This run uses the IHP SG13G2 PDK with a modified .lib file. The gates' delay, capacitance and power values were changed, so the results differ from those of the original IHP SG13G2. The other PDK files (.lef, .gds, wire RC) are unchanged.

### config.mk
export PLATFORM = ihp-sg13g2
export DESIGN_NAME = fm_dll
export DESIGN_NICKNAME = d
export VERILOG_FILES = /design/src/rtl/fm_dll_pkg.sv /design/src/rtl/fm_dll_delay_cell.sv /design/src/rtl/fm_dll.sv
export SDC_FILE = /design/constraint.sdc
export NUM_CORES = 1
export LEC_CHECK = 0
export BUFFER_PORTS_ARGS = -buffer_cell sg13g2_buf_4
export CORE_MARGIN = 24
export CORE_UTILIZATION = 60
export CTS_CLUSTER_DIAMETER = 80
export CTS_CLUSTER_SIZE = 7
export DETAILED_ROUTE_END_ITERATION = 6
export GPL_TIMING_DRIVEN = 0
export HOLD_SLACK_MARGIN = 0.08
export LIB_FILES = /design/modified/sg13g2_stdcell_typ_1p20V_25C.lib
export PLACE_DENSITY = 0.78
export SLEW_MARGIN = 20
export SYNTH_ARGS = -nofsm -noshare
export SYNTH_HDL_FRONTEND = slang
export SYNTH_HIERARCHICAL = 1
export SYNTH_SLANG_ARGS = --single-unit --ignore-timing --ignore-initial --compat-mode --unroll-limit 50000
### constraint.sdc
create_clock -name clk_ext -period 6.6 [get_ports clk_ext]
set_input_delay 0.33 -clock clk_ext [delete_from_list [all_inputs] [get_ports clk_ext]]
set_output_delay 0.33 -clock clk_ext [all_outputs]
set_load 0.02 [all_outputs]
### src/rtl/fm_dll_pkg.sv
// fm_dll_pkg: shared constants and N-ratio decoding for the frequency-multiplying DLL.
package fm_dll_pkg;
   timeunit 1ns;
   timeprecision 10ps;

   localparam int TAPS = 80;
   localparam int CODE_W = 7;
   localparam logic [CODE_W-1:0] COARSE_STEP = CODE_W'(4);
   localparam logic [CODE_W-1:0] FINE_STEP = CODE_W'(1);
   localparam logic [CODE_W-1:0] CODE_MAX = CODE_W'(127);

   function automatic logic [3:0] legal_n(input logic [3:0] n);
      return (n == 4'd4 || n == 4'd5 || n == 4'd8 || n == 4'd10) ? n : 4'd1;
   endfunction

   function automatic int tap_spacing(input logic [3:0] n);
      return n == 4'd4 ? 10 : n == 4'd5 ? 8 : n == 4'd8 ? 5 : n == 4'd10 ? 4 : 40;
   endfunction

   function automatic logic [TAPS-1:0] spaced_mask(input int sp);
      logic [TAPS-1:0] m;
      for (int k = 0; k < TAPS; k++) m[k] = (k % sp) == 0;
      return m;
   endfunction

   localparam logic [TAPS-1:0] MASK_N1 = spaced_mask(tap_spacing(4'd1));
   localparam logic [TAPS-1:0] MASK_N4 = spaced_mask(tap_spacing(4'd4));
   localparam logic [TAPS-1:0] MASK_N5 = spaced_mask(tap_spacing(4'd5));
   localparam logic [TAPS-1:0] MASK_N8 = spaced_mask(tap_spacing(4'd8));
   localparam logic [TAPS-1:0] MASK_N10 = spaced_mask(tap_spacing(4'd10));

   // Taps j*40/N for j=0..2N-1 are exactly the multiples of the spacing below TAPS.
   function automatic logic [TAPS-1:0] tap_mask(input logic [3:0] n);
      return n == 4'd4 ? MASK_N4 : n == 4'd5 ? MASK_N5 : n == 4'd8 ? MASK_N8 :
             n == 4'd10 ? MASK_N10 : MASK_N1;
   endfunction
endpackage

### src/rtl/fm_dll_delay_cell.sv
// fm_dll_delay_cell: one delay-line element; delay = 0.10 ns + code * 0.02 ns.
module fm_dll_delay_cell
   import fm_dll_pkg::*;
(
   input  logic              in,
   input  logic [CODE_W-1:0] code,
   output logic              out
);
   timeunit 1ns;
   timeprecision 10ps;

   assign #(0.10 + 0.02 * real'(code)) out = in;
endmodule

### src/rtl/fm_dll.sv
// fm_dll: 80-tap delay line servoed to span one M-cycle reference window;
// clk_out is the XOR of evenly spaced taps, giving f_ref * N / M.
module fm_dll
   import fm_dll_pkg::*;
(
   input  logic       clk_ext,
   input  logic       rst_n,
   input  logic [1:0] M,
   input  logic [3:0] N,
   output logic       clk_out,
   output logic [1:0] Sel
);
   timeunit 1ns;
   timeprecision 10ps;

   logic [1:0] m_q, m_d, sel_q, sel_d;
   logic [3:0] n_q, n_d;
   logic launch_q, launch_d, up_q, up_d, upd_q, upd_d;
   logic coarse_q, coarse_d, dir_q, dir_d, hist_q, hist_d;
   logic [CODE_W-1:0] code_q, code_d, step, code_inc, code_dec;
   logic [CODE_W:0] sum;
   logic bnd, rev;
   logic [TAPS:0] tap;

   assign tap[0] = launch_q;
   for (genvar i = 0; i < TAPS; i++) begin : g_cell
      fm_dll_delay_cell u_cell (.in(tap[i]), .code(code_q), .out(tap[i+1]));
   end

   assign clk_out = ^(tap[TAPS-1:0] & tap_mask(n_q));
   assign Sel = sel_q;

   always_comb begin
      m_d = (M == 2'd0) ? 2'd1 : M;
      n_d = legal_n(N);
      bnd = sel_q == m_q - 2'd1;
      sel_d = bnd ? 2'd0 : sel_q + 2'd1;
      launch_d = launch_q ^ bnd;
      // Line end still equal to the pre-toggle launch value means the edge arrived early.
      up_d = bnd ? (tap[TAPS] == launch_q) : up_q;
      upd_d = bnd;
      rev = upd_q && hist_q && (up_q != dir_q);
      step = (coarse_q && !rev) ? COARSE_STEP : FINE_STEP;
      sum = {1'b0, code_q} + {1'b0, step};
      code_inc = sum[CODE_W] ? CODE_MAX : sum[CODE_W-1:0];
      code_dec = (code_q < step) ? '0 : code_q - step;
      code_d = upd_q ? (up_q ? code_inc : code_dec) : code_q;
      coarse_d = coarse_q && !rev;
      dir_d = upd_q ? up_q : dir_q;
      hist_d = hist_q || upd_q;
   end

   always_ff @(posedge clk_ext) begin
      if (!rst_n) begin
         m_q      <= m_d;
         n_q      <= n_d;
         sel_q    <= '0;
         launch_q <= 1'b0;
         up_q     <= 1'b0;
         upd_q    <= 1'b0;
         code_q   <= '0;
         coarse_q <= 1'b1;
         dir_q    <= 1'b0;
         hist_q   <= 1'b0;
      end else begin
         sel_q    <= sel_d;
         launch_q <= launch_d;
         up_q     <= up_d;
         upd_q    <= upd_d;
         code_q   <= code_d;
         coarse_q <= coarse_d;
         dir_q    <= dir_d;
         hist_q   <= hist_d;
      end
   end
endmodule

### ihp-sg13g2_excerpts/config.mk
# Excerpt of ihp-sg13g2/config.mk
# A value set with ?= is a default, which the design's own settings replace.
export DONT_USE_CELLS += \
sg13g2_lgcp_1 \
sg13g2_sighold \
sg13g2_slgcp_1 \
sg13g2_dfrbp_2
export CORE_MARGIN ?= 17.5
export PLACE_DENSITY ?= 0.65
export MIN_ROUTING_LAYER    ?= Metal2
export MAX_ROUTING_LAYER    ?= Metal5
### ihp-sg13g2_excerpts/tech.lef
# Excerpt of ihp-sg13g2/lef/sg13g2_tech.lef
LAYER Metal1
  TYPE ROUTING ;
  DIRECTION HORIZONTAL ;
  PITCH 0.42 ;
  WIDTH 0.16 ;
END Metal1
LAYER Metal2
  TYPE ROUTING ;
  DIRECTION VERTICAL ;
  PITCH 0.48 ;
  WIDTH 0.20 ;
END Metal2
LAYER Metal3
  TYPE ROUTING ;
  DIRECTION HORIZONTAL ;
  PITCH 0.42 ;
  WIDTH 0.20 ;
END Metal3
LAYER Metal4
  TYPE ROUTING ;
  DIRECTION VERTICAL ;
  PITCH 0.48 ;
  WIDTH 0.20 ;
END Metal4
LAYER Metal5
  TYPE ROUTING ;
  DIRECTION HORIZONTAL ;
  PITCH 0.42 ;
  WIDTH 0.20 ;
END Metal5
# Excerpt of ihp-sg13g2/lef/sg13g2_stdcell.lef
SITE CoreSite
  CLASS CORE ;
  SIZE 0.48 BY 3.78 ;
END CoreSite
### ihp-sg13g2_excerpts/setRC.tcl
# Excerpt of ihp-sg13g2/setRC.tcl
# Resistance in kohm and capacitance in pF, per um of wire. Final timing uses extracted values instead.
set_layer_rc -layer Metal2 -resistance 2.53519E-03 -capacitance 1.69121E-04
set_layer_rc -layer Metal3 -resistance 1.54329E-03 -capacitance 1.82832E-04
set_layer_rc -layer Metal4 -resistance 6.31424E-04 -capacitance 1.66454E-04
set_layer_rc -layer Metal5 -resistance 6.84051E-04 -capacitance 8.57431E-05
set_wire_rc -signal -resistance 2.07259E-03 -capacitance 1.73072E-04
set_wire_rc -clock -resistance 2.48603E-03 -capacitance 1.44812E-04
### ihp-sg13g2_excerpts/modified/cells.lib
/* modified .lib (not the original values) */
/* An excerpt, not the whole library; the values are the modified ones that the flow read. It holds,
   for a selection of cell families, the type with the most total area after synthesis (run 1). It
   also covers part of the worst setup path after layout (run 1). Delay tables are given for some
   arcs of that path, cut to the rows and columns near its slews and loads. Where several tables fit
   an arc's edges, the slowest sets its delay; tables that set no delay on this path are left out.
   The other tables are samples, cut to their first index points. Other cells, attributes and tables
   are omitted. */
/* /design/modified/sg13g2_stdcell_typ_1p20V_25C.lib (modified) */
library (sg13g2_stdcell_typ_1p20V_25C) {
  delay_model : table_lookup;
  capacitive_load_unit (1,pf);
  leakage_power_unit : "1pW";
  time_unit : "1ns";
  voltage_unit : "1V";
  nom_voltage : 1.2;
  power_lut_template (POWER_7x7ds1) {
    variable_1 : input_transition_time;
    variable_2 : total_output_net_capacitance;
  }
  lu_table_template (TIMING_DELAY_7x7ds1) {
    variable_1 : input_net_transition;
    variable_2 : total_output_net_capacitance;
  }
  power_lut_template (passive_POWER_7x1ds1) {
    variable_1 : input_transition_time;
  }
  cell (sg13g2_a21oi_1) {
    area : 9.072;
    cell_leakage_power : 128.214;
    pin (Y) {
      direction : "output";
      function : "!((A1*A2)+B1)";
    }
    pin (A1) {
      direction : "input";
      capacitance : 0.00241114;
      rise_capacitance : 0.00238874;
      fall_capacitance : 0.00243354;
    }
    pin (A2) {
      direction : "input";
      capacitance : 0.00243959;
      rise_capacitance : 0.00247666;
      fall_capacitance : 0.00240253;
    }
    pin (B1) {
      direction : "input";
      capacitance : 0.00230263;
      rise_capacitance : 0.00235904;
      fall_capacitance : 0.00224623;
    }
  }
  cell (sg13g2_a221oi_1) {
    area : 14.5152;
    pin (Y) {
      direction : "output";
      function : "!((A1*A2)+(B1*B2)+C1)";
      timing () {
        related_pin : "C1";
        timing_sense : negative_unate;
        timing_type : combinational;
        when : "(!A1 * !A2 * B1 * !B2)";
        cell_fall (TIMING_DELAY_7x7ds1) {
          index_1 ("0.0186, 0.0966");
          index_2 ("0.001, 0.0234");
          values ( \
            "0.0191262, 0.0582609", \
            "0.0381871, 0.0936639" \
          );
        }
      }
    }
    pin (A1) {
      direction : "input";
      capacitance : 0.00237324;
      rise_capacitance : 0.002353;
      fall_capacitance : 0.00239348;
    }
    pin (A2) {
      direction : "input";
      capacitance : 0.00240198;
      rise_capacitance : 0.00244061;
      fall_capacitance : 0.00236335;
    }
    pin (B1) {
      direction : "input";
      capacitance : 0.00233962;
      rise_capacitance : 0.00233297;
      fall_capacitance : 0.00234628;
    }
    pin (B2) {
      direction : "input";
      capacitance : 0.00241647;
      rise_capacitance : 0.0024682;
      fall_capacitance : 0.00236475;
    }
    pin (C1) {
      direction : "input";
      capacitance : 0.00228472;
      rise_capacitance : 0.0023467;
      fall_capacitance : 0.00222274;
    }
  }
  cell (sg13g2_and2_1) {
    area : 9.072;
    cell_leakage_power : 211.919;
    pin (X) {
      direction : "output";
      function : "(A*B)";
    }
    pin (A) {
      direction : "input";
      capacitance : 0.00205947;
      rise_capacitance : 0.00206094;
      fall_capacitance : 0.002058;
    }
    pin (B) {
      direction : "input";
      capacitance : 0.00205426;
      rise_capacitance : 0.0020975;
      fall_capacitance : 0.00201102;
    }
  }
  cell (sg13g2_and3_1) {
    area : 12.7008;
    pin (X) {
      direction : "output";
      function : "(A*B*C)";
      timing () {
        related_pin : "C";
        timing_sense : positive_unate;
        timing_type : combinational;
        cell_rise (TIMING_DELAY_7x7ds1) {
          index_1 ("0.0186, 0.0966");
          index_2 ("0.001, 0.0234, 0.039");
          values ( \
            "0.125619, 0.217555, 0.271365", \
            "0.16104, 0.253773, 0.307463" \
          );
        }
      }
    }
    pin (A) {
      direction : "input";
      capacitance : 0.00205393;
      rise_capacitance : 0.00204817;
      fall_capacitance : 0.00205969;
    }
    pin (B) {
      direction : "input";
      capacitance : 0.00203667;
      rise_capacitance : 0.00207079;
      fall_capacitance : 0.00200255;
    }
    pin (C) {
      direction : "input";
      capacitance : 0.00204321;
      rise_capacitance : 0.00208705;
      fall_capacitance : 0.00199936;
    }
  }
  cell (sg13g2_buf_1) {
    area : 7.2576;
    cell_leakage_power : 183.126;
    pin (X) {
      direction : "output";
      function : "A";
      internal_power () {
        related_pin : "A";
        rise_power (POWER_7x7ds1) {
          index_1 ("0.0186, 0.0966");
          index_2 ("0.001, 0.0234, 0.039");
          values ( \
            "0.00468582, 0.00502202, 0.00501339", \
            "0.0044633, 0.00473887, 0.00480185" \
          );
        }
      }
    }
    pin (A) {
      direction : "input";
      capacitance : 0.00217285;
      rise_capacitance : 0.00220102;
      fall_capacitance : 0.00214469;
    }
  }
  cell (sg13g2_buf_4) {
    area : 14.5152;
    pin (X) {
      direction : "output";
      function : "A";
      timing () {
        related_pin : "A";
        timing_sense : positive_unate;
        timing_type : combinational;
        cell_rise (TIMING_DELAY_7x7ds1) {
          index_1 ("0.0186, 0.0966, 0.174");
          index_2 ("0.001, 0.0936");
          values ( \
            "0.0581074, 0.120107", \
            "0.0923008, 0.15527", \
            "0.116497, 0.181494" \
          );
        }
      }
    }
    pin (A) {
      direction : "input";
      capacitance : 0.00355406;
      rise_capacitance : 0.00370483;
      fall_capacitance : 0.00340331;
    }
  }
  cell (sg13g2_dfrbpq_1) {
    area : 48.9888;
    cell_leakage_power : 581.988;
    pin (Q) {
      direction : "output";
      function : "IQ";
      timing () {
        related_pin : "CLK";
        timing_sense : non_unate;
        timing_type : rising_edge;
        cell_rise (TIMING_DELAY_7x7ds1) {
          index_1 ("0.0186, 0.0966, 0.174");
          index_2 ("0.001, 0.0234, 0.039");
          values ( \
            "0.131302, 0.186107, 0.222492", \
            "0.162862, 0.21815, 0.254633", \
            "0.184424, 0.23961, 0.276084" \
          );
        }
      }
    }
    pin (CLK) {
      direction : "input";
      capacitance : 0.00207726;
      rise_capacitance : 0.00222701;
      fall_capacitance : 0.00190255;
      internal_power () {
        rise_power (passive_POWER_7x1ds1) {
          index_1 ("0.0186, 0.0966");
          values ( \
            "0.00762229, 0.00735574" \
          );
        }
      }
    }
    pin (D) {
      direction : "input";
      capacitance : 0.00106471;
      rise_capacitance : 0.00105715;
      fall_capacitance : 0.00107229;
    }
    pin (RESET_B) {
      direction : "input";
      capacitance : 0.00381499;
      rise_capacitance : 0.00382244;
      fall_capacitance : 0.00380879;
    }
    ff (IQ,IQN) {
      clear : "RESET_B'";
      clocked_on : "CLK";
      next_state : "D";
    }
  }
  cell (sg13g2_inv_1) {
    area : 5.4432;
    cell_leakage_power : 86.9444;
    pin (Y) {
      direction : "output";
      function : "!(A)";
      timing () {
        related_pin : "A";
        timing_sense : negative_unate;
        timing_type : combinational;
        cell_rise (TIMING_DELAY_7x7ds1) {
          index_1 ("0.0186, 0.0966");
          index_2 ("0.001, 0.0234, 0.039");
          values ( \
            "0.0170687, 0.0704644, 0.106354", \
            "0.0330617, 0.105725, 0.143044" \
          );
        }
      }
    }
    pin (A) {
      direction : "input";
      capacitance : 0.00235131;
      rise_capacitance : 0.00239374;
      fall_capacitance : 0.00230888;
    }
  }
  cell (sg13g2_mux2_1) {
    area : 18.144;
    cell_leakage_power : 389.216;
    pin (X) {
      direction : "output";
      function : "(!S*A0)+(S*A1)";
      timing () {
        related_pin : "A0";
        timing_sense : positive_unate;
        timing_type : combinational;
        cell_rise (TIMING_DELAY_7x7ds1) {
          index_1 ("0.0186, 0.0966");
          index_2 ("0.001, 0.0234, 0.039");
          values ( \
            "0.0769849, 0.1458, 0.189055", \
            "0.111591, 0.18073, 0.22408" \
          );
        }
      }
    }
    pin (A0) {
      direction : "input";
      capacitance : 0.00266933;
      rise_capacitance : 0.00271009;
      fall_capacitance : 0.00262856;
    }
    pin (A1) {
      direction : "input";
      capacitance : 0.00276923;
      rise_capacitance : 0.00280982;
      fall_capacitance : 0.00272863;
    }
    pin (S) {
      direction : "input";
      capacitance : 0.0048483;
      rise_capacitance : 0.00489273;
      fall_capacitance : 0.00480387;
    }
  }
  cell (sg13g2_nand2_1) {
    area : 7.2576;
    cell_leakage_power : 82.8705;
    pin (Y) {
      direction : "output";
      function : "!(A*B)";
      timing () {
        related_pin : "A";
        timing_sense : negative_unate;
        timing_type : combinational;
        cell_rise (TIMING_DELAY_7x7ds1) {
          index_1 ("0.0186, 0.0966, 0.174");
          index_2 ("0.001, 0.0234, 0.039");
          values ( \
            "0.0215821, 0.0825173, 0.123591", \
            "0.0415203, 0.123037, 0.165576", \
            "0.0514703, 0.155143, 0.202762" \
          );
        }
      }
    }
    pin (A) {
      direction : "input";
      capacitance : 0.00253962;
      rise_capacitance : 0.00257632;
      fall_capacitance : 0.00250291;
    }
    pin (B) {
      direction : "input";
      capacitance : 0.00262075;
      rise_capacitance : 0.00272451;
      fall_capacitance : 0.00251698;
    }
  }
  cell (sg13g2_nor2b_1) {
    area : 9.072;
    cell_leakage_power : 128.955;
    pin (Y) {
      direction : "output";
      function : "!(A+!B_N)";
      timing () {
        related_pin : "A";
        timing_sense : negative_unate;
        timing_type : combinational;
        cell_rise (TIMING_DELAY_7x7ds1) {
          index_1 ("0.0186, 0.0966");
          index_2 ("0.001, 0.0234");
          values ( \
            "0.0395606, 0.188259", \
            "0.0652446, 0.227763" \
          );
        }
      }
    }
    pin (A) {
      direction : "input";
      capacitance : 0.00304042;
      rise_capacitance : 0.00311728;
      fall_capacitance : 0.00296356;
    }
    pin (B_N) {
      direction : "input";
      capacitance : 0.00235657;
      rise_capacitance : 0.00238798;
      fall_capacitance : 0.00232517;
    }
  }
  cell (sg13g2_o21ai_1) {
    area : 9.072;
    cell_leakage_power : 196.292;
    pin (Y) {
      direction : "output";
      function : "!((A1+A2)*B1)";
      timing () {
        related_pin : "A1";
        timing_sense : negative_unate;
        timing_type : combinational;
        cell_rise (TIMING_DELAY_7x7ds1) {
          index_1 ("0.0186, 0.0966, 0.174");
          index_2 ("0.001, 0.0234, 0.039");
          values ( \
            "0.051468, 0.172193, 0.254858", \
            "0.0734182, 0.197145, 0.280027", \
            "0.0876907, 0.218499, 0.301685" \
          );
        }
      }
      internal_power () {
        related_pin : "B1";
        rise_power (POWER_7x7ds1) {
          index_1 ("0.0186, 0.0966, 0.174");
          index_2 ("0.001, 0.0234");
          values ( \
            "0.00110473, 0.00143974", \
            "0.00100468, 0.00128577", \
            "0.00110141, 0.00119141" \
          );
        }
      }
    }
    pin (A1) {
      direction : "input";
      capacitance : 0.00360756;
      rise_capacitance : 0.00370667;
      fall_capacitance : 0.00350844;
    }
    pin (A2) {
      direction : "input";
      capacitance : 0.00357444;
      rise_capacitance : 0.00377447;
      fall_capacitance : 0.00337442;
    }
    pin (B1) {
      direction : "input";
      capacitance : 0.0034343;
      rise_capacitance : 0.00353059;
      fall_capacitance : 0.00333801;
    }
  }
  cell (sg13g2_or2_1) {
    area : 9.072;
    cell_leakage_power : 168.896;
    pin (X) {
      direction : "output";
      function : "(A+B)";
      timing () {
        related_pin : "A";
        timing_sense : positive_unate;
        timing_type : combinational;
        cell_rise (TIMING_DELAY_7x7ds1) {
          index_1 ("0.0186, 0.0966, 0.174");
          index_2 ("0.001, 0.0234, 0.039");
          values ( \
            "0.0462207, 0.10032, 0.135935", \
            "0.0766949, 0.131223, 0.166881", \
            "0.0963475, 0.151588, 0.187213" \
          );
        }
      }
    }
    pin (A) {
      direction : "input";
      capacitance : 0.00199969;
      rise_capacitance : 0.00199203;
      fall_capacitance : 0.00200733;
    }
    pin (B) {
      direction : "input";
      capacitance : 0.00186067;
      rise_capacitance : 0.00190266;
      fall_capacitance : 0.00181867;
    }
  }
  cell (sg13g2_tiehi) {
    area : 7.2576;
    cell_leakage_power : 56.9048;
    pin (L_HI) {
      direction : "output";
      function : "1";
    }
  }
  cell (sg13g2_xnor2_1) {
    area : 14.5152;
    cell_leakage_power : 183.081;
    pin (Y) {
      direction : "output";
      function : "!(A^B)";
    }
    pin (A) {
      direction : "input";
      capacitance : 0.00528448;
      rise_capacitance : 0.00531568;
      fall_capacitance : 0.00525328;
    }
    pin (B) {
      direction : "input";
      capacitance : 0.00478301;
      rise_capacitance : 0.00480303;
      fall_capacitance : 0.00476299;
    }
  }
  cell (sg13g2_xor2_1) {
    area : 14.5152;
    pin (X) {
      direction : "output";
      function : "(A^B)";
      timing () {
        related_pin : "B";
        timing_sense : positive_unate;
        timing_type : combinational;
        when : "!A";
        cell_fall (TIMING_DELAY_7x7ds1) {
          index_1 ("0.0186, 0.0966");
          index_2 ("0.001, 0.0234, 0.039");
          values ( \
            "0.0777259, 0.136201, 0.169984", \
            "0.107691, 0.167553, 0.201625" \
          );
        }
      }
    }
    pin (A) {
      direction : "input";
      capacitance : 0.00540055;
      rise_capacitance : 0.00546483;
      fall_capacitance : 0.00533627;
    }
    pin (B) {
      direction : "input";
      capacitance : 0.00482747;
      rise_capacitance : 0.00490376;
      fall_capacitance : 0.00475118;
    }
  }
}
Results with the modified .lib:
## Word-level counts from Yosys, hierarchy flattened

Cells that the tools add are included.

| storage, ports and cells | value |
|---|---|
| output and inout port bits | 3 |
| register bits | 9 |

| cells by class | value |
|---|---|
| bitwise gates (word level) | 3 |
| muxes and demuxes | 4 |
| reduce and logical (&&, ||, !) cells | 6 |
| eq/ne operators | 9 |
| add/sub/neg operators | 2 |

Operators with widths:

| cell | count |
|---|---|
| 77-bit two-way mux | 4 |
| 80-bit by 77-bit AND with 80-bit output | 1 |
| 80-bit parity | 1 |
| 4-bit by 3-bit == test with 1-bit output, second input constant | 4 |
| 4-bit == test, second input constant | 4 |
| 1-bit logical OR | 3 |
| 2-bit by 1-bit adder with 2-bit output, second input constant | 1 |
| 2-bit == test | 1 |
| 2-bit zero test | 1 |
| 2-bit OR reduction | 1 |
| 2-bit by 1-bit subtractor with 2-bit output, second input constant | 1 |
| 1-bit inverter | 1 |
| 1-bit XOR | 1 |

## Longest topological paths before layout

Gate-level depths: netlist (run 1).

| logic depth | value |
|---|---|
| depth in word-level cells | 7 |
| depth in mapped cells | 83 |

## By module

Netlist (run 1), hierarchy kept.

By module, submodules not included:

| module | times used | cells an instance | area each (µm²) |
|---|---|---|---|
| fm_dll | 1 | 216 | 2,960.7 |
| fm_dll_delay_cell | 80 | 1 | 7.3 |

## Least setup slack after synthesis (run 1)

Ideal clock, no wire load.

| path | value |
|---|---|
| kind | register to output |
| from | reg launch_q |
| to | out clk_out |
| required time | 6.270 ns |
| buffers on the path | 76 |
| setup slack | 1.473 ns |
| cell stages (with the launch flop) | 84 |
| arrival | 4.797 ns |
| cells stage by stage | dfrbpq_1 > buf_1 > buf_1 > buf_1 > buf_1 > buf_1 > buf_1 > buf_1 > buf_1 > buf_1 > buf_1 > buf_1 > buf_1 > buf_1 > buf_1 > buf_1 > buf_1 > buf_1 > [48 not listed] > buf_1 > buf_1 > buf_1 > buf_1 > buf_1 > buf_1 > buf_1 > buf_1 > buf_1 > buf_1 > buf_1 > xor2_1 > and3_1 > a221oi_1 > xor2_1 > xnor2_1 > xnor2_1 > xnor2_1 |

| on the way | value |
|---|---|
| word-level cells in the longest chain between the ends | 2 |

Ends and longest elaborated chain:

| what | line | RTL |
|---|---|---|
| start, declared | fm_dll.sv:18 | `logic launch_q, launch_d, up_q, up_d, upd_q, upd_d;` |
| start signal, assigned | fm_dll.sv:67 | `launch_q <= launch_d;` |
| 80-bit by 77-bit AND with 80-bit output | fm_dll.sv:30 | `assign clk_out = ^(tap[TAPS-1:0] & tap_mask(n_q));` |
| 80-bit parity | fm_dll.sv:30 |  |
| end, declared | fm_dll.sv:10 | `output logic clk_out,` |

Every way passes these cells.

## Worst setup path in the final report (run 1)

Same ends and word-level chain as after synthesis.

## Cells and area after synthesis (run 1), for the excerpt's cell types

Cells by type:

| cell type | count | area (µm²) |
|---|---|---|
| dfrbpq_1 | 21 | 1,028.8 |
| buf_1 | 87 | 631.4 |
| o21ai_1 | 29 | 263.1 |
| a21oi_1 | 20 | 181.4 |
| xnor2_1 | 12 | 174.2 |
| xor2_1 | 8 | 116.1 |
| mux2_1 | 6 | 108.9 |
| and2_1 | 11 | 99.8 |
| nand2_1 | 13 | 94.3 |
| nor2b_1 | 10 | 90.7 |
| inv_1 | 11 | 59.9 |
| a221oi_1 | 2 | 29.0 |
| or2_1 | 3 | 27.2 |
| and3_1 | 2 | 25.4 |
| buf_4 | 1 | 14.5 |
| tiehi | 1 | 7.3 |
| other types (12) | 59 | 589.3 |
| all cells | 296 | 3,541.3 |

## Cell delays on the worst setup path of the routed design (run 1)

Loads are pin plus wire capacitance. Wire resistance can move a delay away from a plain table lookup.

| launch | value |
|---|---|
| kind | register to output |
| launch clock arrival | 0.1141 ns |

Arcs:

| cell type | timing arc | transitions | wire delay to the input (ns) | input slew (ns) | fanout | load (pF) | cell delay (ns) |
|---|---|---|---|---|---|---|---|
| dfrbpq_1 | CLK->Q | rise->rise | 0.0000 | 0.0394 | 3 | 0.0150 | 0.1739 |
| buf_1 | A->X | rise->rise | 0.0001 | 0.0581 | 1 | 0.0024 | 0.0580 |
| buf_1 | A->X | rise->rise | 0.0000 | 0.0178 | 1 | 0.0024 | 0.0438 |
| buf_1 | A->X | rise->rise | 0.0000 | 0.0164 | 1 | 0.0024 | 0.0433 |
| buf_1 | A->X | rise->rise | 0.0000 | 0.0163 | 3 | 0.0097 | 0.0607 |
| buf_1 | A->X | rise->rise | 0.0001 | 0.0390 | 3 | 0.0108 | 0.0714 |
| buf_1 | A->X | rise->rise | 0.0001 | 0.0430 | 1 | 0.0037 | 0.0558 |
| buf_1 | A->X | rise->rise | 0.0000 | 0.0211 | 1 | 0.0028 | 0.0460 |
| buf_1 | A->X | rise->rise | 0.0000 | 0.0178 | 4 | 0.0146 | 0.0731 |
| buf_1 | A->X | rise->rise | 0.0001 | 0.0551 | 1 | 0.0026 | 0.0574 |
| buf_1 | A->X | rise->rise | 0.0000 | 0.0183 | 3 | 0.0120 | 0.0671 |
| buf_1 | A->X | rise->rise | 0.0000 | 0.0468 | 1 | 0.0046 | 0.0594 |
| [61 not listed] | n/a | n/a | n/a | n/a | n/a | n/a | n/a |
| buf_1 | A->X | rise->rise | 0.0000 | 0.0555 | 1 | 0.0028 | 0.0579 |
| buf_1 | A->X | rise->rise | 0.0000 | 0.0187 | 1 | 0.0027 | 0.0448 |
| buf_1 | A->X | rise->rise | 0.0000 | 0.0173 | 4 | 0.0127 | 0.0684 |
| buf_1 | A->X | rise->rise | 0.0001 | 0.0489 | 1 | 0.0078 | 0.0678 |
| xor2_1 | A->X | rise->rise | 0.0001 | 0.0340 | 2 | 0.0085 | 0.1189 |
| and3_1 | C->X | rise->rise | 0.0001 | 0.0913 | 1 | 0.0035 | 0.1690 |
| a221oi_1 | C1->Y | rise->fall | 0.0000 | 0.0434 | 1 | 0.0057 | 0.0344 |
| xor2_1 | B->X | fall->fall | 0.0000 | 0.0601 | 1 | 0.0056 | 0.1059 |
| xnor2_1 | B->Y | fall->fall | 0.0000 | 0.0629 | 1 | 0.0058 | 0.1054 |
| xnor2_1 | B->Y | fall->rise | 0.0000 | 0.0536 | 1 | 0.0071 | 0.0929 |
| xnor2_1 | A->Y | rise->rise | 0.0001 | 0.0892 | 1 | 0.0048 | 0.1081 |
| buf_4 | A->X | rise->rise | 0.0000 | 0.0745 | 1 | 0.0232 | 0.0975 |

| end of the path | value |
|---|---|
| arrival | 5.4000 ns |
| required time | 6.2700 ns |
| setup slack | 0.8700 ns |

Results with the modified .lib:
==> results of run 1 <==
==> worst paths after layout <==
check        startpoint       end  slack, ps  depth (start not counted)
min reg2reg      n_q[3]    n_q[3]        280                          1
max reg2reg      Sel[1]  launch_q       5830                          5
max            launch_q   clk_out        870                         84
min              n_q[3]    n_q[3]        280                          1
==> registers in the layout (all words and copies together) (netlist names) <==
signal / flops
n_q: 4
launch_q: 1
Sel: 2
m_q: 2
==> layer usage <==
| metal | up-vias | routed length (um) |
|---|---|---|
| Metal5 | - | 0 |
| Metal4 | 0 | 123 |
| Metal3 | 15 | 1130 |
| Metal2 | 394 | 1782 |
| Metal1 | 594 | - |
==> worst max-delay path: cells and delay by family, from the launching register on <==
kind                   cells  cell delay (ps)
flip-flops                 1              170
AND/OR/NAND/NOR            1              170
AO/OA/AOI/OAI              1               30
XOR/XNOR                   5              540
buffers and inverters     77             4350
==> power by group through the flow <==
stage	sequential [mW]	combinational, mW	clock, mW
6_report	0.0611	0.142	0.0184
2_1_floorplan	0.0619	0.112	0
5_1_grt	0.0620	0.160	0.0217
3_5_place_dp	0.0618	0.142	0
3_3_place_gp	0.0614	0.135	0
4_1_cts	0.0612	0.142	0.0190
==> area by class of cell <==
class                           instances  area [um^2]  share of cell area (%)
Timing Repair Buffer                   11        152.4                   6.492
Clock buffer                            4        34.47                   1.468
Inverter                                7        38.10                   1.623
Tie cell                                9        65.32                   2.782
Multi-Input combinational cell         93         1002                   42.66
Buffer                                 82        615.1                   26.20
Sequential cell                         9        440.9                   18.78
==> metrics by stage <==
stage                     instances  area [um^2]  setup slack (ps)  util [%]
final                           215         2348             870.0     70.14
after global placement          210         2306              1166     68.89
after CTS                       215         2348             834.9     70.14
after global routing            215         2348             249.9     70.14
after floorplan                 200         2161              1501         -
after detailed placement        211         2313             987.6     69.11
==> cell usage in the layout, fill, tap and decap left out <==
master,count
buf_1,81
o21ai_1,11
xnor2_1,10
buf_4,10
dfrbpq_1,9
tiehi,9
a21oi_1,9
inv_1,7
a21o_1,7
a22oi_1,7
xor2_1,7
nor2_1,6
nand2b_1,6
nor2b_1,6
buf_2,5
and2_1,5
nand2_1,5
nand3_1,4
mux2_1,3
and3_1,2
nor3_1,1
nor2b_2,1
buf_8,1
a221oi_1,1
nand4_1,1
nor4_1,1
==> results_dict.tcl, run 1 <==
set metrics [dict create \
    nWellTaps 0 \
    use_metal2_pct 11.04 \
    hold_viol 0 \
    drt_wl_total_um 3037 \
    die-area_um2 11490 \
    routedWlPerCell_um 14.13 \
    startpoint_type "flip-flop" \
    worst_ep_required_time_ps 6270 \
    grt_use_total_pct 4.029 \
    switching_share_pct 37.57 \
    slew_violations 0 \
    clockRootBuffer "buf_2" \
    n_fill_cell 187 \
    dr.pass1.iters 4 \
    syn2layout_area_growth_pct 11.65 \
    fp.dieW_um 107.2 \
    rows 15 \
    antenna_found_initial 0 \
    fp.dieH_um 107.2 \
    period_share_pct 86.82 \
    ir_worst_vdd_mv 0.8734 \
    worstSkewPairLatency_ps 110 \
    core-area_um2 3348 \
    drive_gt1_share_pct 7.907 \
    grt_first_pass_wirelength_um 5292 \
    cts_tree "done" \
    worst_pin_slew_ps 318.4 \
    path_max_fanout 4 \
    pwr-share-clk_pct 8.3 \
    finalSetupTns_ps 0 \
    synthesis.area_um2 2103 \
    cts.path.max_buffers 2 \
    fin_crit_ps 5730 \
    grt_overflow_total 0 \
    numCtsBuffers 3 \
    cts-resized-gates 0 \
    clock.fmax_ghz 0.1745 \
    gr-usage-metal3_pct 5.455 \
    path_clk_slew_ps 40 \
    share_seq_of_total_power_pct 27.6 \
    io_pins 11 \
    antenna-diode-count 0 \
    status "finished clean" \
    cp_slowest_cell "dfrbpq_1" \
    cts_sinks 9 \
    crit_type "reg -> out" \
    setup_viol 0 \
    gp_congestion 0.5279 \
    power_leakage_nw 83.72 \
    cap_violations 0 \
    antenna_left 0 \
    drv_fanout 0 \
    drt_iter0_markers 61 \
    p_int_uw 138.0 \
    synthCells 192 \
    start_util_pct 62.82 \
    crit_arrival_ps 5400 \
    powerDensity_nw_per_um2 94.23 \
    holdBufCountCts 0 \
    vias 1003 \
    layout.nets 224 \
    fin_worst_skew_ps 0.4763 \
    pwr-share-comb_pct 64.0 \
    hpwl_um 2616 \
    end_kind "output pin" \
    avgSynthCellArea_um2 10.95 \
    rsz0062_at_grt "no" \
    p_switching_uw 83.12 \
    fin_total_pwr_uw 221.2 \
    relSlewSlack_pct 87.30 \
    hold_ws_ps 277.9 \
    grtUsagemetal4_pct 0.3866 \
    vias_per_cell 4.665 \
    crit_top_cell "buf_1" \
    hold_path.class "reg -> reg" \
    busiest_layer "Metal2" \
    first_global_vias 973 \
    grt_max_degree 9 \
    h-tree-depth 1 \
    critPathMaxStageDelay_ps 170 \
    io_buffers 10 \
    cts_post_setup_buffers_inserted 0 \
    drcViolationCount 0 \
    yosysWarnings 84 \
]
Power figures use the tool's default switching activity.
==> run 2: changes to the inputs <==
CORE_MARGIN = not set   (was 24)
clock period = 7 ns   (was 6.6 ns; I/O delays follow)
Results with the modified .lib:
==> run 2 against run 1 <==
Effect of this change: global-route usage is 1.1 points higher; highest routed layer unchanged; worst hold slack got worse by 5.5 ps; critical endpoint unchanged; final area is the same.
==> results_dict.tcl, run 2 (synthesized netlist as in run 1, its figures left out) <==
set metrics [dict create \
    core-area_um2 3320 \
    cts_post_setup_buffers_inserted 0 \
    end_kind "output pin" \
    fin_crit_ps 5788 \
    hold_path.class "reg -> reg" \
    slew_violations 0 \
    hp-start "n_q[2]" \
    r2r_cells 5 \
    share_seq_of_total_power_pct 27.7 \
    hold_depth 2 \
    regToRegSetupSlack_ps 6220 \
    pwr-share-comb_pct 64.0 \
    cap_violations 0 \
    grt_max_degree 9 \
    setup_viol 0 \
    nWellTaps 0 \
    largest_reg_flops 4 \
    routedWlPerCell_um 14.28 \
    p_int_uw 130.2 \
    n_fill_cell 164 \
    r2r-end "launch_q" \
    die-area_um2 8874 \
    finalSetupTns_ps 0 \
    startpoint_type "flip-flop" \
    final_cell_mix "81 x buf_1, 11 x o21ai_1, 10 x xnor2_1, 10 x buf_4" \
    switching_share_pct 37.57 \
    cts.path.max_buffers 2 \
    fp.dieH_um 94.20 \
    crit_arrival_ps 5440 \
    cp_slowest_cell "dfrbpq_1" \
    drive_gt1_share_pct 7.907 \
    io_buffers 10 \
    powerDensity_nw_per_um2 88.86 \
    critPathMaxStageDelay_ps 180 \
    dr.pass1.iters 4 \
    hold_viol 0 \
    io_pins 11 \
    syn2layout_area_growth_pct 11.65 \
    antenna_left 0 \
    grt_first_pass_wirelength_um 5119 \
    drv_fanout 0 \
    path_clk_slew_ps 40 \
    period_share_pct 82.69 \
    drt_iter0_markers 35 \
    antenna_found_initial 0 \
    cts-resized-gates 0 \
    relSlewSlack_pct 87.93 \
    rsz0062_at_grt "no" \
    clock.fmax_ghz 0.1728 \
    worstSkewPairLatency_ps 120 \
    crit_top_cell "buf_1" \
    vias 1007 \
    holdBufCountCts 0 \
    gp_congestion 0.5078 \
    cts_tree "done" \
    grt_overflow_total 0 \
    grt_use_total_pct 5.079 \
    layout_commonest_cell "buf_1" \
    fin_worst_skew_ps 1.332 \
    cts_sinks 9 \
    holdPathEnd "n_q[2]" \
    drcViolationCount 0 \
    pwr-share-clk_pct 8.3 \
    hpwl_um 2629 \
    hold_ws_ps 272.4 \
    start_util_pct 63.33 \
    clockRootBuffer "buf_2" \
    p_switching_uw 78.38 \
    rows 15 \
    numCtsBuffers 3 \
    h-tree-depth 1 \
    status "finished clean" \
    power_leakage_nw 86.43 \
    path_max_fanout 4 \
    antenna-diode-count 0 \
    fp.dieW_um 94.20 \
    worst_ep_required_time_ps 6650 \
    ir_worst_vdd_mv 1.090 \
    crit_type "reg -> out" \
    largest_register "n_q" \
    vias_per_cell 4.684 \
    r2r-start "Sel[1]" \
    drt_wl_total_um 3070 \
    layout.nets 224 \
    worst_pin_slew_ps 302.6 \
    first_global_vias 957 \
]
## run 2: cell counts in the layout (fill, tap and decap cells not counted)
No cell type changed its count.
## run 2: cell type report
cell class	count	area, um^2	share of cell area (%)
inverters	7	38.10	1.623
clock buffers	4	34.47	1.468
repair buffers	11	152.4	6.492
plain buffers	82	615.1	26.20
tie cells	9	65.32	2.782
multi-input cells	93	1002	42.66
flip-flops and latches	9	440.9	18.78
## run 2: critical path: cells and delay by family, from the launching register on
kind / cells / cell delay [ps]
DFF: 1 / 180
xor gates and xnor gates: 5 / 550
AOI/OAI and AO/OA: 2 / 200
buffers and inverters: 77 / 4390
## run 2: metal layers
layer   wire length, um  part of all wire [%]  up-vias  track usage [%]
Metal4               74                   2.4        0                0
Metal1                -                     -      596                -
Metal5                0                     0        -                0
Metal2             1979                    64      399            15.73
Metal3             1016                    33       12            6.019
## run 2: how the worst max path moves through the flow
stage	startpoint	end	slack, ps	depth (start not counted)
5_1_grt	launch_q	clk_out	570	84
6_report	launch_q	clk_out	1210	84
4_1_cts	launch_q	clk_out	1170	84
2_1_floorplan	launch_q	clk_out	1880	83
3_3_place_gp	launch_q	clk_out	1530	84
3_5_place_dp	launch_q	clk_out	1330	84
## run 2: through the flow
step                setup WS [ps]  util (%)  area [um^2]  instances  total power [mW]
floorplan                    1881         -         2161        200            0.1638
finish                       1212     70.71         2348        215            0.2086
detailed placement           1332     69.67         2313        211            0.1917
global route                567.7     70.71         2348        215            0.2299
global placement             1531     69.45         2306        210            0.1844
CTS                          1174     70.71         2348        215            0.2096
## run 2: power groups by stage
| stage | registers (mW) | clock network [mW] | logic (mW) |
|---|---|---|---|
| after detailed placement | 0.0585 | 0 | 0.133 |
| after global routing | 0.0585 | 0.0211 | 0.150 |
| after CTS | 0.0580 | 0.0178 | 0.134 |
| after floorplan | 0.0584 | 0 | 0.105 |
| after global placement | 0.0579 | 0 | 0.126 |
| final | 0.0579 | 0.0173 | 0.133 |
